==> src/rtl/fixed_point_muldiv_seq.sv <==
// Sequential signed Q(INT_W.FRAC_W) multiply / restoring-divide unit with valid/ready handshakes.
// Optional build macro FXP_SAT_EN: saturate results on overflow instead of wrapping.
module fixed_point_muldiv_seq #(
  parameter int unsigned INT_W  = 21,
  parameter int unsigned FRAC_W = 16,
  localparam int unsigned W     = INT_W + FRAC_W,
  localparam int unsigned N     = W + FRAC_W
) (
  input  logic         clk,
  input  logic         reset,
  input  logic         in_valid,
  output logic         in_ready,
  input  logic         op,
  input  logic [W-1:0] a,
  input  logic [W-1:0] b,
  output logic         out_valid,
  input  logic         out_ready,
  output logic [W-1:0] result,
  output logic         overflow,
  output logic         div_by_zero
);

  localparam int unsigned CntW = $clog2(N + 2);
  localparam int unsigned PW   = 2 * W - FRAC_W;
  localparam logic [CntW-1:0] CntIter = CntW'(N);
  localparam logic [CntW-1:0] CntLast = CntW'(N + 1);
  localparam logic [W-1:0] MaxV = {1'b0, {(W-1){1'b1}}};
  localparam logic [W-1:0] MinV = {1'b1, {(W-1){1'b0}}};
  localparam logic [N-1:0] QLim = {{(N-W){1'b0}}, 1'b1, {(W-1){1'b0}}};

  typedef enum logic [2:0] {StIdle, StMul1, StMul2, StDiv, StDz, StDone} state_e;

  state_e                 state_q;
  logic                   in_ready_q, out_valid_q, overflow_q, dz_q, neg_q;
  logic [W-1:0]           result_q, bmag_q, rem_q;
  logic signed [W-1:0]    a_q, b_q;
  logic [PW-1:0]          p_q;
  logic [N-1:0]           dq_q;
  logic [CntW-1:0]        cnt_q;

  logic [W-1:0]           a_mag, b_mag, rem_nxt, mul_res, div_res, div_wrap;
  logic [N-1:0]           dq_nxt;
  logic [W:0]             shifted;
  logic                   ge, mul_ovf, div_ovf;
  logic signed [2*W-1:0]  a_ext, b_ext;

  always_comb begin
    a_mag = a[W-1] ? (~a + 1'b1) : a;
    b_mag = b[W-1] ? (~b + 1'b1) : b;
    a_ext = (2*W)'(a_q);
    b_ext = (2*W)'(b_q);

    // One restoring step: shift the next dividend bit into the partial remainder.
    shifted = {rem_q, dq_q[N-1]};
    ge      = shifted >= {1'b0, bmag_q};
    rem_nxt = W'(shifted - {1'b0, (ge ? bmag_q : {W{1'b0}})});
    dq_nxt  = {dq_q[N-2:0], ge};

    // p_q holds product bits [2W-1:FRAC_W]; the top W-FRAC_W+1 of those must agree.
    mul_ovf  = !((&p_q[PW-1:W-1]) || !(|p_q[PW-1:W-1]));
    div_ovf  = neg_q ? (dq_q > QLim) : (dq_q >= QLim);
    div_wrap = neg_q ? (~dq_q[W-1:0] + 1'b1) : dq_q[W-1:0];
`ifdef FXP_SAT_EN
    mul_res = mul_ovf ? (p_q[PW-1] ? MinV : MaxV) : p_q[W-1:0];
    div_res = div_ovf ? (neg_q ? MinV : MaxV) : div_wrap;
`else
    mul_res = p_q[W-1:0];
    div_res = div_wrap;
`endif
  end

  always_ff @(posedge clk) begin
    if (reset) begin
      state_q     <= StIdle;
      in_ready_q  <= 1'b1;
      out_valid_q <= 1'b0;
      result_q    <= '0;
      overflow_q  <= 1'b0;
      dz_q        <= 1'b0;
      neg_q       <= 1'b0;
      a_q         <= '0;
      b_q         <= '0;
      bmag_q      <= '0;
      rem_q       <= '0;
      dq_q        <= '0;
      p_q         <= '0;
      cnt_q       <= '0;
    end else begin
      unique case (state_q)
        StIdle: begin
          if (in_valid) begin
            a_q        <= a;
            b_q        <= b;
            bmag_q     <= b_mag;
            rem_q      <= '0;
            dq_q       <= {a_mag, {FRAC_W{1'b0}}};
            neg_q      <= a[W-1] ^ b[W-1];
            cnt_q      <= '0;
            in_ready_q <= 1'b0;
            overflow_q <= 1'b0;
            dz_q       <= 1'b0;
            if (!op)            state_q <= StMul1;
            else if (b == '0)   state_q <= StDz;
            else                state_q <= StDiv;
          end
        end
        StMul1: begin
          p_q     <= PW'((a_ext * b_ext) >>> FRAC_W);
          state_q <= StMul2;
        end
        StMul2: begin
          result_q    <= mul_res;
          overflow_q  <= mul_ovf;
          out_valid_q <= 1'b1;
          state_q     <= StDone;
        end
        StDz: begin
          // Two-cycle dwell keeps divide-by-zero latency equal to multiply.
          if (cnt_q == CntW'(1)) begin
            result_q    <= a_q[W-1] ? MinV : MaxV;
            overflow_q  <= 1'b1;
            dz_q        <= 1'b1;
            out_valid_q <= 1'b1;
            state_q     <= StDone;
          end else begin
            cnt_q <= cnt_q + 1'b1;
          end
        end
        StDiv: begin
          cnt_q <= cnt_q + 1'b1;
          if (cnt_q < CntIter) begin
            rem_q <= rem_nxt;
            dq_q  <= dq_nxt;
          end else if (cnt_q == CntLast) begin
            result_q    <= div_res;
            overflow_q  <= div_ovf;
            out_valid_q <= 1'b1;
            state_q     <= StDone;
          end
        end
        StDone: begin
          if (out_ready) begin
            out_valid_q <= 1'b0;
            in_ready_q  <= 1'b1;
            state_q     <= StIdle;
          end
        end
        default: state_q <= StIdle;
      endcase
    end
  end

  assign in_ready    = in_ready_q;
  assign out_valid   = out_valid_q;
  assign result      = result_q;
  assign overflow    = overflow_q;
  assign div_by_zero = dz_q;

endmodule

==> config.mk <==
export PLATFORM = asap7
export DESIGN_NAME = fixed_point_muldiv_seq
export DESIGN_NICKNAME = d
export VERILOG_FILES = /design/src/rtl/fixed_point_muldiv_seq.sv
export SDC_FILE = /design/constraint.sdc
export NUM_CORES = 2
export LEC_CHECK = 0
export BUFFER_PORTS_ARGS = -buffer_cell BUFx2_ASAP7_75t_R
export CAP_MARGIN = 20
export CORE_MARGIN = 1.2
export CORE_UTILIZATION = 30
export CORNER = BC
export DETAILED_ROUTE_END_ITERATION = 8
export GPL_TIMING_DRIVEN = 0
export HOLD_SLACK_MARGIN = 2.0
export SETUP_SLACK_MARGIN = 30.0
export SLEW_MARGIN = 20
export SYNTH_ARGS = -nofsm -noshare
export SYNTH_HDL_FRONTEND = slang
export SYNTH_SLANG_ARGS = --single-unit
==> constraint.sdc <==
# times in ps, capacitances in fF
create_clock -name clk -period 1230 [get_ports clk]
set_input_delay 123 -clock clk [delete_from_list [all_inputs] [get_ports clk]]
set_output_delay 123 -clock clk [all_outputs]
set_load 2 [all_outputs]
==> impl_metrics.csv <==
group,metric,value,unit
route,wl_m2,9712,µm
synth,synth_top_area_cell,"FAx1",
outcome,outcome,"finished, final reports clean",
grt,grt_pass1_vias,62530,
worst_setup_path,worst_ep_required_time,1284,ps
grt,overflow,0,
timing,hold_viol,0,
worst_setup_path,cp_max_fo,14,
route,m4WireLength,4774,µm
worst_setup_path,slowest_delay,96,ps
clock_network,postCtsHoldBufs,0,
route,drt_iter0_markers,1728,
placement,dp_hpwl,25490,µm
worst_hold_path,hp-class,"reg -> reg",
synth,synth_cell_types,40,
floorplan,die_y,58.46,µm
worst_setup_path,worstPathArrival,1124,ps
placement,gp_congestion,0.6813,
route,vias,71050,
layout,antenna_cells,0,
synth,yosys_register_bits,309,
floorplan,core,3130,µm²
floorplan,row_count,207,
timing,fin_skew,9.713,ps
synth,synthesis.nets,10270,
timing,fmax,934.6,MHz
floorplan,initial_core_util,0.3013,
worst_setup_path,crit_type,"reg -> reg",
clock_network,postCtsSetupBuffers,0,
layout,nNetsFinal,10410,
grt,grt_use_total,0.1028,
worst_setup_path,slowest_stage,"FAx1",
layout,area_growth,3.966,%
synth,synth_cells,8821,
clock_network,cts_tree,"built",
synth,syn_area_per_cell,0.1069,µm²
timing,fin_setup_tns,0,ps
synth,syn_area,942.9,µm²
clock_network,htree_levels,1,
synth,yosysMostFrequentCell,"INVx1",
route,dr.pass1.iters,4,
route,antenna_left,0,
placement,port_buffers,117,
worst_setup_path,end_kind,"flop",
synth,synth_top_area_frac,0.2963,
clock_network,clkLatencyLatePin,67,ps
route,wire_per_inst,3.079,µm
layout,fillers,15410,
synth,ys.warnings.count,1,
synth,async_flop_share,0,
timing,finalCriticalPeriod,1070,ps
route,m3WireLength,14040,µm
grt,grt_max_degree,26,
timing,tightestPinTransition,227.5,ps
clock_network,cts.path.max_buffers,3,
timing,finalCritPeriodShare,0.8699,
layout,drive_gt1_frac,0.2480,
synth,synth_area_leaders,"FAx1 30%, NOR2x1 13%, INVx1 12%, DFFHQNx1 9.6%, XNOR2x2 5.8%",
clock_network,clock-sinks,309,
floorplan,io_pins,120,
worst_setup_path,cp-start-kind,"flop",
timing,setup_violations,0,
grt,grt_pass1_wl,41900,µm
floorplan,design.die.area,3418,µm²
route,totalWireLength,29530,µm
clock_network,cts.repair.resized,0,
timing,slew_headroom,0.2892,
flow_run,max-cap-violations,0,
timing,rsz0062_at_grt,"no",
synth,seq_area_frac_synth,0.09556,
clock_network,cts_buffers,18,
clock_network,clk_pin_slew,20,ps
synth,synth_ff_type,"DFFHQNx1",
synth,synthTopCellsByCount,"2,642 x INVx1, 1,369 x FAx1, 1,365 x NOR2x1",
clock_network,cts-root-buf,"BUFx16f",
timing,drv_slew,0,
route,drc,0,
route,vias_per_cell,7.407,
floorplan,chipWidth,58.46,µm
layout by cell type (no fill, tap or decap), types with 200 or more instances in the layout:
master       n
FAx1      1369
AND2x2     200
NAND2x1    251
BUFx2      613
OA211x2    237
OR2x2      270
INVx1     2642
XNOR2x2    343
DFFHQNx1   309
NOR2x1    1365
AO21x1     221
stage by stage:
stage / instances / setup slack [ps] / util / cell area [µm²] / hold slack, ps
final: 9592 / 160.1 / 0.3132 / 980.3 / 37.83
after global routing: 9592 / 117.7 / 0.3132 / 980.3 / 39.26
after CTS: 9592 / 172.1 / 0.3132 / 980.3 / 38.08
after detailed placement: 9561 / 163.1 / 0.3098 / 969.6 / 37.76
after global placement: 9561 / 167.8 / 0.3098 / 969.6 / 36.37
after floorplan: 8821 / 309.6 / - / 942.9 / 35.19
critical path, delay by kind of cell, from the launching register on:
kind	cells	cell delay, ps
flip-flops	1	36
AND/OR/NAND/NOR	3	60
adder cells (fa/ha/maj)	5	327
buffers and inverters	10	312
XOR/XNOR	3	115
AO/OA/AOI/OAI	8	161
metal layers:
metal  global-route usage  part of all wire  up-vias
M1                      -                 -    22870
M2                 0.2351              0.33    41950
M3                 0.2037              0.48     5766
M4                0.04336              0.16      444
M5                0.01864             0.032       22
M6               0.001731            0.0024        2
M7                      0          0.000034        -
flip-flops by register name, summed over array words and instances, names as in the netlist:
register and cells:
overflow 1, b_q 36, p_q 58, state_q 3
result 37, cnt_q 6, bmag_q 37, a_q 37
out_valid 1, rem_q 37, div_by_zero 1, in_ready 1
neg_q 1, dq_q 53
logic make-up after synthesis:
logic type / share of synthesized area
AO/OA/AOI/OAI: 0.1152
XOR/XNOR: 0.09135
adder cells (fa/ha/maj): 0.3118
buffers and inverters: 0.1610
flip-flops: 0.09556
AND/OR/NAND/NOR: 0.2251
path summary, 6_finish.rpt:
check            start        end  slack (ps)  cells after the start
max reg2reg    a_q[36]    p_q[51]         160                     29
max            a_q[36]    p_q[51]         160                     29
min          out_valid  out_valid          38                      1
min reg2reg  out_valid  out_valid          38                      1
layout make-up:
type / count / area (µm²) / share of cell area
Tap cell: 623 / 18.17 / 0.01853
Inverter: 2642 / 115.6 / 0.1179
Timing Repair Buffer: 117 / 8.529 / 0.008700
Multi-Input combinational cell: 5373 / 701.0 / 0.7151
Sequential cell: 309 / 90.10 / 0.09191
Clock inverter: 5 / 1.137 / 0.001160
Clock buffer: 26 / 9.564 / 0.009756
Buffer: 497 / 36.25 / 0.03697
Power is not shown: default switching activity piles up to over one toggle a cycle in this logic, so the estimate is an artifact.
